File: config.mk
export PLATFORM = asap7
export DESIGN_NAME = operand_entry_sequencer
export DESIGN_NICKNAME = d
export VERILOG_FILES = /design/src/rtl/operand_entry_sequencer.sv
export SDC_FILE = /design/constraint.sdc
export NUM_CORES = 1
export LEC_CHECK = 0
export BUFFER_PORTS_ARGS = -buffer_cell BUFx2_ASAP7_75t_R
export CAP_MARGIN = 20
export CORE_ASPECT_RATIO = 0.5
export CORE_MARGIN = 1.2
export CORE_UTILIZATION = 50
export CORNER = BC
export DETAILED_ROUTE_END_ITERATION = 7
export PLACE_DENSITY = 0.72
export SYNTH_ARGS = -nofsm -noshare
export SYNTH_HDL_FRONTEND = slang
export SYNTH_SLANG_ARGS = --single-unit
File: constraint.sdc
# times in ps, capacitances in fF
create_clock -name clk -period 183 [get_ports clk]
set_input_delay 9.15 -clock clk [delete_from_list [all_inputs] [get_ports clk]]
set_output_delay 9.15 -clock clk [all_outputs]
set_load 3 [all_outputs]
File: src/rtl/operand_entry_sequencer.sv
// Operand entry sequencer: synchronises and debounces the enter and clear
// buttons, then steps through A entry, B/carry entry and a display hold,
// presenting registered operands and carry-in to the downstream adder.
module operand_entry_sequencer #(
  parameter int WIDTH           = 4,
  parameter int DEBOUNCE_CYCLES = 500000,
  parameter int CNT_W           = 20
) (
  input  logic             clk,
  input  logic             rst_n,
  input  logic [WIDTH:0]   switches,
  input  logic             key_n,
  input  logic             clr_n,
  output logic [WIDTH-1:0] operand_a,
  output logic [WIDTH-1:0] operand_b,
  output logic             carry_in,
  output logic             operands_valid,
  output logic             load_pulse,
  output logic [1:0]       state_o
);

  typedef enum logic [1:0] {
    WAIT_A  = 2'b00,
    WAIT_B  = 2'b01,
    SHOW    = 2'b10,
    ILLEGAL = 2'b11
  } state_t;

  localparam int NBTN = 2;
  localparam logic [CNT_W-1:0] CNT_LAST = CNT_W'(DEBOUNCE_CYCLES - 1);

  // Button index 0 is enter (key_n), index 1 is clear (clr_n).
  logic [NBTN-1:0]  btn_raw;
  logic [NBTN-1:0]  sync_1;
  logic [NBTN-1:0]  sync_2;
  logic [NBTN-1:0]  deb_level;
  logic [NBTN-1:0]  deb_level_d;
  logic [CNT_W-1:0] deb_cnt [NBTN];
  logic             key_evt;
  logic             clr_evt;

  state_t           state;
  state_t           state_next;
  logic [WIDTH-1:0] operand_a_next;
  logic [WIDTH-1:0] operand_b_next;
  logic             carry_in_next;
  logic             operands_valid_next;
  logic             load_pulse_next;

  assign btn_raw = {clr_n, key_n};

  // Two-flop synchronisers; reset to the released level so reset release never looks like a press.
  always_ff @(posedge clk or negedge rst_n) begin
    if (!rst_n) begin
      sync_1 <= '1;
      sync_2 <= '1;
    end else begin
      sync_1 <= btn_raw;
      sync_2 <= sync_1;
    end
  end

  // Debounce: a level change is accepted only after DEBOUNCE_CYCLES consecutive disagreeing cycles.
  always_ff @(posedge clk or negedge rst_n) begin
    if (!rst_n) begin
      deb_level   <= '1;
      deb_level_d <= '1;
      for (int i = 0; i < NBTN; i++) begin
        deb_cnt[i] <= '0;
      end
    end else begin
      deb_level_d <= deb_level;
      for (int i = 0; i < NBTN; i++) begin
        if (sync_2[i] == deb_level[i]) begin
          deb_cnt[i] <= '0;
        end else if (deb_cnt[i] == CNT_LAST) begin
          deb_level[i] <= sync_2[i];
          deb_cnt[i]   <= '0;
        end else begin
          deb_cnt[i] <= deb_cnt[i] + 1'b1;
        end
      end
    end
  end

  // A press is the cycle after the debounced level falls; releases produce nothing.
  assign key_evt = deb_level_d[0] & ~deb_level[0];
  assign clr_evt = deb_level_d[1] & ~deb_level[1];

  // State and output registers; all outputs are registered so the adder sees clean values.
  always_ff @(posedge clk or negedge rst_n) begin
    if (!rst_n) begin
      state          <= WAIT_A;
      operand_a      <= '0;
      operand_b      <= '0;
      carry_in       <= 1'b0;
      operands_valid <= 1'b0;
      load_pulse     <= 1'b0;
    end else begin
      state          <= state_next;
      operand_a      <= operand_a_next;
      operand_b      <= operand_b_next;
      carry_in       <= carry_in_next;
      operands_valid <= operands_valid_next;
      load_pulse     <= load_pulse_next;
    end
  end

  // Next-state logic: clear wins over enter, captures happen only on enter events.
  always_comb begin
    state_next      = state;
    operand_a_next  = operand_a;
    operand_b_next  = operand_b;
    carry_in_next   = carry_in;
    load_pulse_next = 1'b0;

    if (clr_evt) begin
      state_next     = WAIT_A;
      operand_a_next = '0;
      operand_b_next = '0;
      carry_in_next  = 1'b0;
    end else begin
      case (state)
        WAIT_A: begin
          if (key_evt) begin
            operand_a_next = switches[WIDTH-1:0];
            state_next     = WAIT_B;
          end
        end
        WAIT_B: begin
          if (key_evt) begin
            operand_b_next  = switches[WIDTH-1:0];
            carry_in_next   = switches[WIDTH];
            state_next      = SHOW;
            load_pulse_next = 1'b1;
          end
        end
        SHOW: begin
          if (key_evt) begin
            state_next = WAIT_A;
          end
        end
        default: begin
          state_next = WAIT_A;
        end
      endcase
    end

    operands_valid_next = (state_next == SHOW);
  end

  assign state_o = state;

endmodule

==> summary.txt, run 1 <==
Final layout
  • Register area: 22.7 µm²
  • Syn-to-layout area delta: 31.3%
  • Design area: 55.2 µm²
  • Share of layout cells above drive strength 1: 0.366
  • Multi-input logic area: 17.6 µm²
  • Final Util: 0.689
  • Commonest non-fill, non-tap cells in the layout: DFFASRHQNx1, TIEHIx1, BUFx2, BUFx3
  • Layout Nets: between 400 and 500
  • # fillers: 402
  • Antenna Cells: 0

Clocking
  • Total CTS buffers: 9
  • Root Buffer: BUFx4
  • Clock-pin slew on the worst setup and hold paths: around 15 ps
  • CTS tree: built
  • Clock Tree Buf Depth: 2
  • H-tree levels: 3
  • Clock latency on the worst-skew pair: 46 ps
  • Sink Count: 60

Critical path
  • RR Startpoint: deb_cnt[21]
  • Buf/Inv on CP: 0
  • Reg2Reg Capture Point: deb_cnt[38]
  • Critical path required time: approximately 220 ps
  • Register-to-Register Setup Slack: 2 ps
  • CP top delay family: simple AND/OR/NAND/NOR gates
  • Critical path endpoint category: flop
  • Crit path top cell by count: OR5x1
  • Crit path cell chain: OR5x1 -> OR5x1 -> OA21x2 -> OA211x2
  • Reg2Reg Depth: 4
  • Worst setup SP type: flop
  • Top fanout value on the critical path: 7
  • Crit-path slowest cell: DFFASRHQNx1
  • CP max stage delay: ~50 ps
  • Setup CP Type: flop to flop
  • WP data arrival: 222 ps

Timing
  • Period utilisation layout: 0.991
  • RSZ-0062 raised after global routing: true
  • Setup Viol. Count Final: 0
  • Worst-margin pin slew: 67.4 ps
  • TNS Setup: 0 ps
  • Slew margin rel.: 0.790
  • Fmax: approximately 5.5 GHz
  • Final Hold Vio Count: 0
  • Clk_skew: between 2 and 3 ps
  • Tmin final: 181 ps
  • Setup WS post-layout: 1.59 ps
  • Final Slew Violations: 0

Logic synthesis
  • Synth Cell Area: 42.1 µm²
  • Netlist cell types: 25
  • Mapped Cells: 265
  • Sequential share of the synthesized area: 0.541
  • Yosys warning count: 1
  • Yosys reg bits: 60
  • Avg Inst Size Synth: about 0.16 µm²

Place
  • Routability cong.: 0.550
  • I/O Buffers: 21
  • Placed inst area: 50.8 µm²
  • Setup slack at placement: 1.74 ps
  • Dpl hpwl: 573 µm

Power and ir drop
  • Sw Share: 0.262
  • Combinational share of power: 0.083
  • Cell-internal power: 0.632 mW
  • Part of the power in the clock network: 0.576
  • Leak Pwr: approximately 30 nW
  • P_sw: about 0.22 mW
  • Seq pwr share: 0.341
  • Overall power: 0.855 mW
  • PwrDens: 15500 mW/mm²
  • Peak VDD IR: 7.44 mV

Routing
  • Routed Antenna Nets: 0
  • Via count: 3068
  • DR pass1 iterations: 3
  • Vias per cell: ~6.5
  • Total Wirelength: 777 µm
  • Post-DR wirelength/cell: 1.66 µm
  • Starting DRT DRC Count: 102
  • DRC: 0

Global route
  • Largest net degree at the start of global routing: 21
  • Number of global-route vias before repair: approximately 3000
  • Gr ovfl total: 0
  • All-Layer GR Usage: 0.0750
  • First-pass GRT wire length: between 1 and 1.5 mm

Flow run
  • Max Cap Violations: 0

Floorplan
  • Initial Util: 0.525
  • DIE AREA: 137 µm²
  • Die W: 15.4 µm
  • Core area: 80.1 µm²
  • I/O pin total: 22
  • FP Rows: 23
  • Die height: 8.89 µm

Hold path
  • Hold Startpoint: switches[0]
  • WHS Endpoint: operand_b[0]
  • Hold Crit Class: primary input to flop
  • Hold Crit Depth: 4

Status
  • Outcome: completed
## metrics by stage
step | hold WS (ps) | cells
2_1_floorplan | -16.6 | 324
3_3_place_gp | 10.2 | 425
3_5_place_dp | 10.3 | 425
4_1_cts | 0.136 | 465
5_1_grt | 0.300 | 469
6_report | 1.48 | 469
## worst max-delay path by stage
stage                       end  slack, ps  cells after the start   startpoint
finish              deb_cnt[38]          2                      4  deb_cnt[21]
detailed placement  deb_cnt[12]          2                      5   deb_cnt[7]
CTS                 deb_cnt[12]        0.3                      5   deb_cnt[4]
global route        deb_cnt[35]         -4                      4  deb_cnt[21]
global placement    deb_cnt[35]          3                      4  deb_cnt[21]
floorplan           deb_cnt[35]        -16                      4  deb_cnt[21]
## synth_stat cells (all sizes together)
library cell   n  area [µm²]
AND2           7       0.612
AND3          27        2.36
AND4           1       0.102
AO22           5       0.656
AOI21          5       0.583
AOI211         1       0.175
BUF           10       0.729
DFFASRHQN     60        22.7
INV           24        1.05
NAND2         27        2.36
NOR2           2       0.175
NOR3           2       0.321
OA21           6       0.612
OA211          8       0.933
OA31           1       0.219
OAI21         19        2.22
OR2           13        1.14
OR3           15        1.36
OR4           17        1.75
OR5            7       0.816
TIEHI          1      0.0437
XNOR2          1       0.160
XOR2           6       0.962
## sequential cells by signal, indices dropped and copies added (netlist names)
register,flops
carry_in,1
deb_cnt,40
deb_level,2
deb_level_d,2
load_pulse,1
operand_a,4
operand_b,4
operands_valid,1
state_o,1
sync_1,2
sync_2,2
## worst min-delay path: stages
cell	delay, ps
BUFx2	10
BUFx2	12
BUFx2	13
AO22x1	15
## layer usage
| metal | track usage | routed length, µm |
|---|---|---|
| M2 | 0.142 | 255 |
| M3 | 0.172 | 433 |
| M4 | 0.0264 | 63 |
| M5 | 0.0223 | 24 |
| M6 | 0 | 0 |
| M7 | 0 | 0 |
## cells by family after synthesis
| kind of cell | Yosys count | synth area share |
|---|---|---|
| compound gates | 45 | 0.128 |
| xor+xnor | 7 | 0.0267 |
| buf+inv | 34 | 0.0423 |
| flops | 60 | 0.541 |
| other cells | 1 | 0.00104 |
| simple gates | 118 | 0.261 |
## power by group through the flow
stage / sequential [mW] / clock [mW] / combinational (mW)
3_5_place_dp: 0.299 / 0 / 0.0584
3_3_place_gp: 0.299 / 0 / 0.0576
5_1_grt: 0.292 / 0.511 / 0.0751
6_report: 0.292 / 0.493 / 0.0708
2_1_floorplan: 0.301 / 0 / 0.0306
4_1_cts: 0.292 / 0.495 / 0.0687
## what timing repair did
item	4_1_cts	5_1_grt
pin swaps	1	6
hold buffers	23	3
resized for setup	0	3
endpoints found under the hold margin	35	3
setup buffers	1	1
setup endpoints to repair	2	12
## cell type report
cell class | instances | share of cell area
flip-flops and latches | 60 | 0.412
multi-input cells | 170 | 0.319
repair buffers | 93 | 0.137
tie cells | 60 | 0.0475
clock buffers | 15 | 0.0399
well taps | 46 | 0.0243
inverters | 24 | 0.0190
clock inverters | 1 | 0.00132
Note: power is estimated with default switching activity, not from simulation.
==> run 2: changes to the inputs <==
==> constraint.sdc (replaced) <==
# times in ps, capacitances in fF
create_clock -name clk -period 183 [get_ports clk]
set_input_delay 18.3 -clock clk [delete_from_list [all_inputs] [get_ports clk]]
set_output_delay 18.3 -clock clk [all_outputs]
set_load 3 [all_outputs]
==> summary.txt, run 2 (synthesized netlist as in run 1, its figures left out) <==
Final layout
  • Registers with the most flip-flops: deb_cnt: 40 flops, operand_a: 4 flops, operand_b: 4 flops
  • Register name with the most flops: deb_cnt
  • Antenna Cells: 0 (unchanged)
  • Share of layout cells above drive strength 1: 0.359 (-0.00758)
  • Commonest non-fill, non-tap cells in the layout: DFFASRHQNx1, TIEHIx1, BUFx3, BUFx2
  • # fillers: 437 (+8.7%)
  • Syn-to-layout area delta: 29.8%
  • Post-Layout Cell Count: 464 (-1.1%)
  • Largest register FFs: 40 (unchanged)
  • Layout Nets: 422 (-1.2%)

Clocking
  • Clock Tree Buf Depth: 2 (unchanged)
  • Clock-pin slew on the worst setup and hold paths: 15 ps (about the same)
  • Sink Count: 60 (unchanged)
  • H-tree levels: 3 (unchanged)
  • CTS tree: built
  • Total CTS buffers: 9 (unchanged)
  • Root Buffer: BUFx4
  • Clock latency on the worst-skew pair: 46 ps (about the same)

Critical path
  • WP data arrival: 223 ps (about the same)
  • Critical path endpoint category: flop
  • Crit path cell chain: OR5x1 -> OR5x1 -> OA21x2 -> OA211x2
  • Crit-path slowest cell: DFFASRHQNx1
  • Crit path top cell by count: OR5x1
  • Setup CP Type: flop to flop
  • Top fanout value on the critical path: 7 (unchanged)
  • CP max stage delay: 49 ps (about the same)
  • Critical path required time: 224 ps (about the same)
  • Worst setup SP type: flop

Global route
  • Number of global-route vias before repair: 2889 (-2.9%)
  • Largest net degree at the start of global routing: 34 (+62%)
  • First-pass GRT wire length: 1.27 mm (-1.6%)
  • All-Layer GR Usage: 0.0730 (-0.00196)
  • Gr ovfl total: 0 (unchanged)

Timing
  • Period utilisation layout: 0.993 (+0.00185)
  • Tmin final: 182 ps (+0.338 ps)
  • Fmax: 5.50 GHz (-0.19%)
  • Slew margin rel.: 0.615 (-0.174)
  • TNS Setup: 0 ps (unchanged)
  • Final Hold Vio Count: 0 (unchanged)
  • Setup WS post-layout: 1.25 ps (-0.338 ps)
  • Final Slew Violations: 0 (unchanged)
  • Worst-margin pin slew: 123 ps (+55.8 ps)
  • RSZ-0062 raised after global routing: true
  • Setup Viol. Count Final: 0 (unchanged)
  • Clk_skew: 2.63 ps (+0.0291 ps)

Routing
  • Starting DRT DRC Count: 85 (-17%)
  • DR pass1 iterations: 2 (-1)
  • Post-DR wirelength/cell: 1.62 µm (-2.3%)
  • Via count: 3043 (-0.81%)
  • DRC: 0 (unchanged)
  • Total Wirelength: 751 µm (-3.3%)
  • Routed Antenna Nets: 0 (unchanged)
  • Vias per cell: 6.56 (+0.25%)

Place
  • Dpl hpwl: 564 µm (-1.5%)
  • I/O Buffers: 21 (unchanged)
  • Setup slack at placement: 2.49 ps (+0.755 ps)
  • Placed cell count: 426 (+0.24%)
  • Routability cong.: 0.546 (-0.73%)

Status
  • Outcome: completed

Floorplan
  • DIE AREA: 137 µm² (unchanged)
  • Die W: 15.4 µm (unchanged)
  • Die height: 8.89 µm (unchanged)
  • I/O pin total: 22 (unchanged)
  • Core area: 80.1 µm² (unchanged)
  • Initial Util: 0.525 (unchanged)
  • FP Rows: 23 (unchanged)

Power and ir drop
  • Peak VDD IR: 6.11 mV (-18%)
  • Sw Share: 0.279 (+0.0172)
  • PwrDens: 14700 mW/mm² (-5.3%)
  • Part of the power in the clock network: 0.553 (-0.023)
  • Leak Pwr: 29.1 nW (-0.81%)
  • Seq pwr share: 0.364 (+0.023)
  • Overall power: 0.801 mW (-6.4%)
  • Combinational share of power: 0.083 (about the same)
  • Cell-internal power: 0.578 mW (-8.5%)
  • P_sw: 0.223 mW (-0.22%)

Flow run
  • Max Cap Violations: 0 (unchanged)

Hold path
  • Hold Crit Class: primary input to async pin
-- run 2: cell count changes in the layout (fill, tap and decap cells not counted), sizes merged --
cell  delta
BUF      -6
INV      +1
-- run 2: final cells by class --
type                            count  area, µm²  share of cell area
Clock buffer                       14       1.87              0.0342
Clock inverter                      2      0.146             0.00267
Inverter                           24       1.05              0.0192
Multi-Input combinational cell    170       17.6               0.323
Sequential cell                    60       22.7               0.417
Tap cell                           46       1.34              0.0246
Tie cell                           60       2.62              0.0481
Timing Repair Buffer               88       7.20               0.132
-- run 2: worst paths after layout --
kind                              from            to  slack [ps]  cells past startpoint
max in group asynchronous        rst_n   deb_cnt[15]         112                      3
hold reg to reg              sync_1[1]     sync_2[1]          30                      1
setup / recovery           deb_cnt[20]   deb_cnt[38]           1                      4
setup reg to reg           deb_cnt[20]   deb_cnt[38]           1                      4
min in group clk           switches[0]  operand_a[0]           5                      3
hold / removal                   rst_n   deb_cnt[33]         0.3                      2
-- run 2: layer usage --
layer,vias to the layer above,GRT usage,wire [µm],part of all wire
M1,1160,-,-,-
M2,1709,0.144,264,0.35
M3,144,0.158,412,0.55
M4,30,0.0299,50,0.067
M5,0,0.0242,24,0.032
M6,0,0,0,0
M7,-,0,0,0
-- run 2: critical path, delay by kind of cell (launching register included) --
kind	cells	cell delay [ps]
flip-flops	1	49
AND/OR/NAND/NOR	2	74
AO/OA/AOI/OAI	2	54
-- run 2: metrics by stage --
| step | util | instance area (µm²) | hold slack (ps) |
|---|---|---|---|
| 5_1_grt | 0.681 | 54.6 | 1.74 |
| 4_1_cts | 0.674 | 54.0 | 3.22 |
| 3_3_place_gp | 0.634 | 50.8 | 19.4 |
| 3_5_place_dp | 0.634 | 50.8 | 19.4 |
| 6_report | 0.681 | 54.6 | 0.266 |
| 2_1_floorplan | - | 44.8 | -7.49 |
-- run 2: power by group through the flow --
stage	logic [mW]	registers, mW	clock network, mW
detailed placement	0.0582	0.299	0
finish	0.0666	0.292	0.443
floorplan	0.0306	0.301	0
CTS	0.0662	0.292	0.445
global placement	0.0577	0.299	0
global route	0.0707	0.292	0.462
-- run 2: timing repair --
| item | in CTS | in global routing |
|---|---|---|
| gates resized for setup | 0 | 3 |
| setup endpoints to repair | 0 | 14 |
| setup buffers | 0 | 5 |
| hold buffers | 17 | 0 |
| endpoints found under the hold margin | 33 | 0 |
==> run 3: changes to the inputs <==
--- a/config.mk
+++ b/config.mk
@@ -7,12 +7,15 @@
 export LEC_CHECK = 0
 export BUFFER_PORTS_ARGS = -buffer_cell BUFx2_ASAP7_75t_R
 export CAP_MARGIN = 20
+export CELL_PAD_IN_SITES_DETAIL_PLACEMENT = 1
+export CELL_PAD_IN_SITES_GLOBAL_PLACEMENT = 1
 export CORE_ASPECT_RATIO = 0.5
 export CORE_MARGIN = 1.2
-export CORE_UTILIZATION = 50
+export CORE_UTILIZATION = 45
 export CORNER = BC
 export DETAILED_ROUTE_END_ITERATION = 7
-export PLACE_DENSITY = 0.72
+export PLACE_DENSITY_LB_ADDON = 0.1
+export REMOVE_ABC_BUFFERS = 1
 export SYNTH_ARGS = -nofsm -noshare
 export SYNTH_HDL_FRONTEND = slang
 export SYNTH_SLANG_ARGS = --single-unit
==> summary.txt, run 3 (synthesized netlist as in run 1, its figures left out) <==
Critical path
  • CP Depth: 4 (unchanged)
  • Crit path cell chain: OR5x1 -> OR5x1 -> OA21x2 -> OA211x2
  • WP data arrival: 222 ps (about the same)
  • Crit path top cell by count: OR5x1
  • Critical path endpoint category: flop
  • Crit-path slowest cell: DFFASRHQNx1
  • Buf/Inv on CP: 0 (unchanged)
  • CP top delay family: simple AND/OR/NAND/NOR gates
  • Worst setup SP type: flop
  • Critical path required time: 224 ps (about the same)
  • Setup CP Type: flop to flop
  • Reg2Reg Depth: 4 (unchanged)
  • Top fanout value on the critical path: 6 (-1)
  • CP max stage delay: 50 ps (about the same)

Final layout
  • Antenna Cells: 0 (unchanged)
  • Layout Nets: 427 (+1.2%)
  • Final Util: 0.625 (-0.0563)
  • Commonest non-fill, non-tap cells in the layout: DFFASRHQNx1, TIEHIx1, BUFx3, BUFx2
  • Share of layout cells above drive strength 1: 0.371 (+0.0123)
  • Largest register FFs: 40 (unchanged)
  • Registers with the most flip-flops: deb_cnt: 40 flops, operand_a: 4 flops, operand_b: 4 flops
  • Register name with the most flops: deb_cnt
  • Syn-to-layout area delta: 31.0%

Global route
  • Gr ovfl total: 0 (unchanged)
  • Largest net degree at the start of global routing: 32 (-5.9%)
  • Grt M2 use: 0.152 (+0.00794)
  • GRT M3 Usage: 0.158 (+0.000805)
  • All-Layer GR Usage: 0.0739 (+0.000836)
  • First-pass GRT wire length: 1.43 mm (+13%)
  • Busiest grt layer: M3
  • GRT M4 Usage: 0.0317 (+0.00175)
  • Number of global-route vias before repair: 3090 (+7.0%)

Floorplan
  • I/O pin total: 22 (unchanged)
  • DIE AREA: 149 µm² (+8.7%)
  • FP Rows: 24 (+4.3%)
  • Core area: 88.2 µm² (+10%)
  • Die height: 9.24 µm (+3.9%)
  • Die W: 16.1 µm (+4.6%)
  • Initial Util: 0.477 (-0.0478)

Routing
  • Via count: 3061 (+0.59%)
  • Starting DRT DRC Count: 57 (-33%)
  • Total Wirelength: 843 µm (+12%)
  • Post-DR wirelength/cell: 1.79 µm (+11%)
  • Vias per cell: 6.50 (-0.90%)
  • DRC: 0 (unchanged)
  • DR pass1 iterations: 2 (unchanged)
  • Routed Antenna Nets: 0 (unchanged)

Clocking
  • CTS tree: built
  • Sink Count: 60 (unchanged)
  • Clock-pin slew on the worst setup and hold paths: 14 ps (about the same)
  • H-tree levels: 3 (unchanged)
  • Root Buffer: BUFx4
  • Clock Tree Buf Depth: 2 (unchanged)
  • Total CTS buffers: 9 (unchanged)
  • Clock latency on the worst-skew pair: 46 ps (about the same)

Place
  • Dpl hpwl: 632 µm (+12%)
  • I/O Buffers: 21 (unchanged)
  • Setup slack at placement: -1.18 ps (-3.68 ps)
  • Routability cong.: 0.532 (-2.6%)

Timing
  • Setup Viol. Count Final: 0 (unchanged)
  • RSZ-0062 raised after global routing: true
  • Fmax: 5.51 GHz (about the same)
  • Setup WS post-layout: 1.36 ps (+0.106 ps)
  • Worst-margin pin slew: 126 ps (+2.52 ps)
  • Final Hold Vio Count: 0 (unchanged)
  • Period utilisation layout: 0.993 (about the same)
  • Final Slew Violations: 0 (unchanged)
  • Tmin final: 182 ps (-0.106 ps)
  • Clk_skew: 2.52 ps (-0.115 ps)
  • Slew margin rel.: 0.607 (-0.00789)

Power and ir drop
  • PwrDens: 14000 mW/mm² (-4.5%)
  • Leak Pwr: 30.0 nW (+3.2%)
  • Peak VDD IR: 4.13 mV (-32%)

Hold path
  • Hold Crit Class: primary input to async pin

Status
  • Outcome: completed

Flow run
  • Max Cap Violations: 0 (unchanged)
==> run 3: cell count changes in the layout (fill, tap and decap cells not counted), sizes merged <==
cell  delta
BUF      +7
INV      -2
==> run 3: worst paths after layout <==
check / end / slack (ps) / start
min in group clk: operand_a[0] / 5 / switches[0]
min: deb_cnt[32] / 3 / rst_n
max reg2reg: deb_cnt[35] / 1 / deb_cnt[21]
max: deb_cnt[35] / 1 / deb_cnt[21]
max in group asynchronous: deb_cnt[17] / 120 / rst_n
min reg2reg: sync_2[0] / 32 / sync_1[0]
==> run 3: repair_timing <==
action | CTS | global route
endpoints found under the hold margin | 32 | 0
resized for setup | 3 | 1
pin swaps | 2 | 3
setup endpoints to repair | 11 | 13
hold buffers | 17 | 0
setup buffers | 0 | 4
==> run 3: routing by layer <==
metal | share of wire | vias up | routed length, µm
M7 | 0 | - | 0
M6 | 0 | 0 | 0
M5 | 0.021 | 0 | 18
M4 | 0.062 | 26 | 52
M3 | 0.54 | 125 | 456
M2 | 0.37 | 1740 | 316
M1 | - | 1170 | -
==> run 3: cell type report <==
class	instances	area (µm²)
fill	669	33.1
sequential	60	22.7
multi-input combinational	170	17.6
timing repair buffer	93	7.87
tie	60	2.62
clock buffer	16	1.85
tap	48	1.40
inverter	24	1.05
==> run 3: per-stage QoR <==
step	TNS, ps	hold slack, ps	cell area, µm²	total power [mW]	instances
2_1_floorplan	-108	-7.49	43.9	0.331	314
3_3_place_gp	0	19.4	51.6	0.359	434
3_5_place_dp	-2.07	19.5	51.6	0.360	434
4_1_cts	0	4.42	54.7	0.776	467
5_1_grt	-15.6	2.73	55.1	0.799	471
6_report	0	3.39	55.1	0.772	471
==> run 3: worst register-to-register path: stages, from the launching register on <==
cell and delay, ps:
DFFASRHQNx1 50, OR5x1 39, OR5x1 34, OA21x2 24, OA211x2 30
==> run 3: power by group <==
group | internal (mW) | total [mW] | switching (mW)
Sequential | 0.287 | 0.292 | 0.00501
Clock | 0.242 | 0.411 | 0.169
Combinational | 0.0291 | 0.0690 | 0.0399
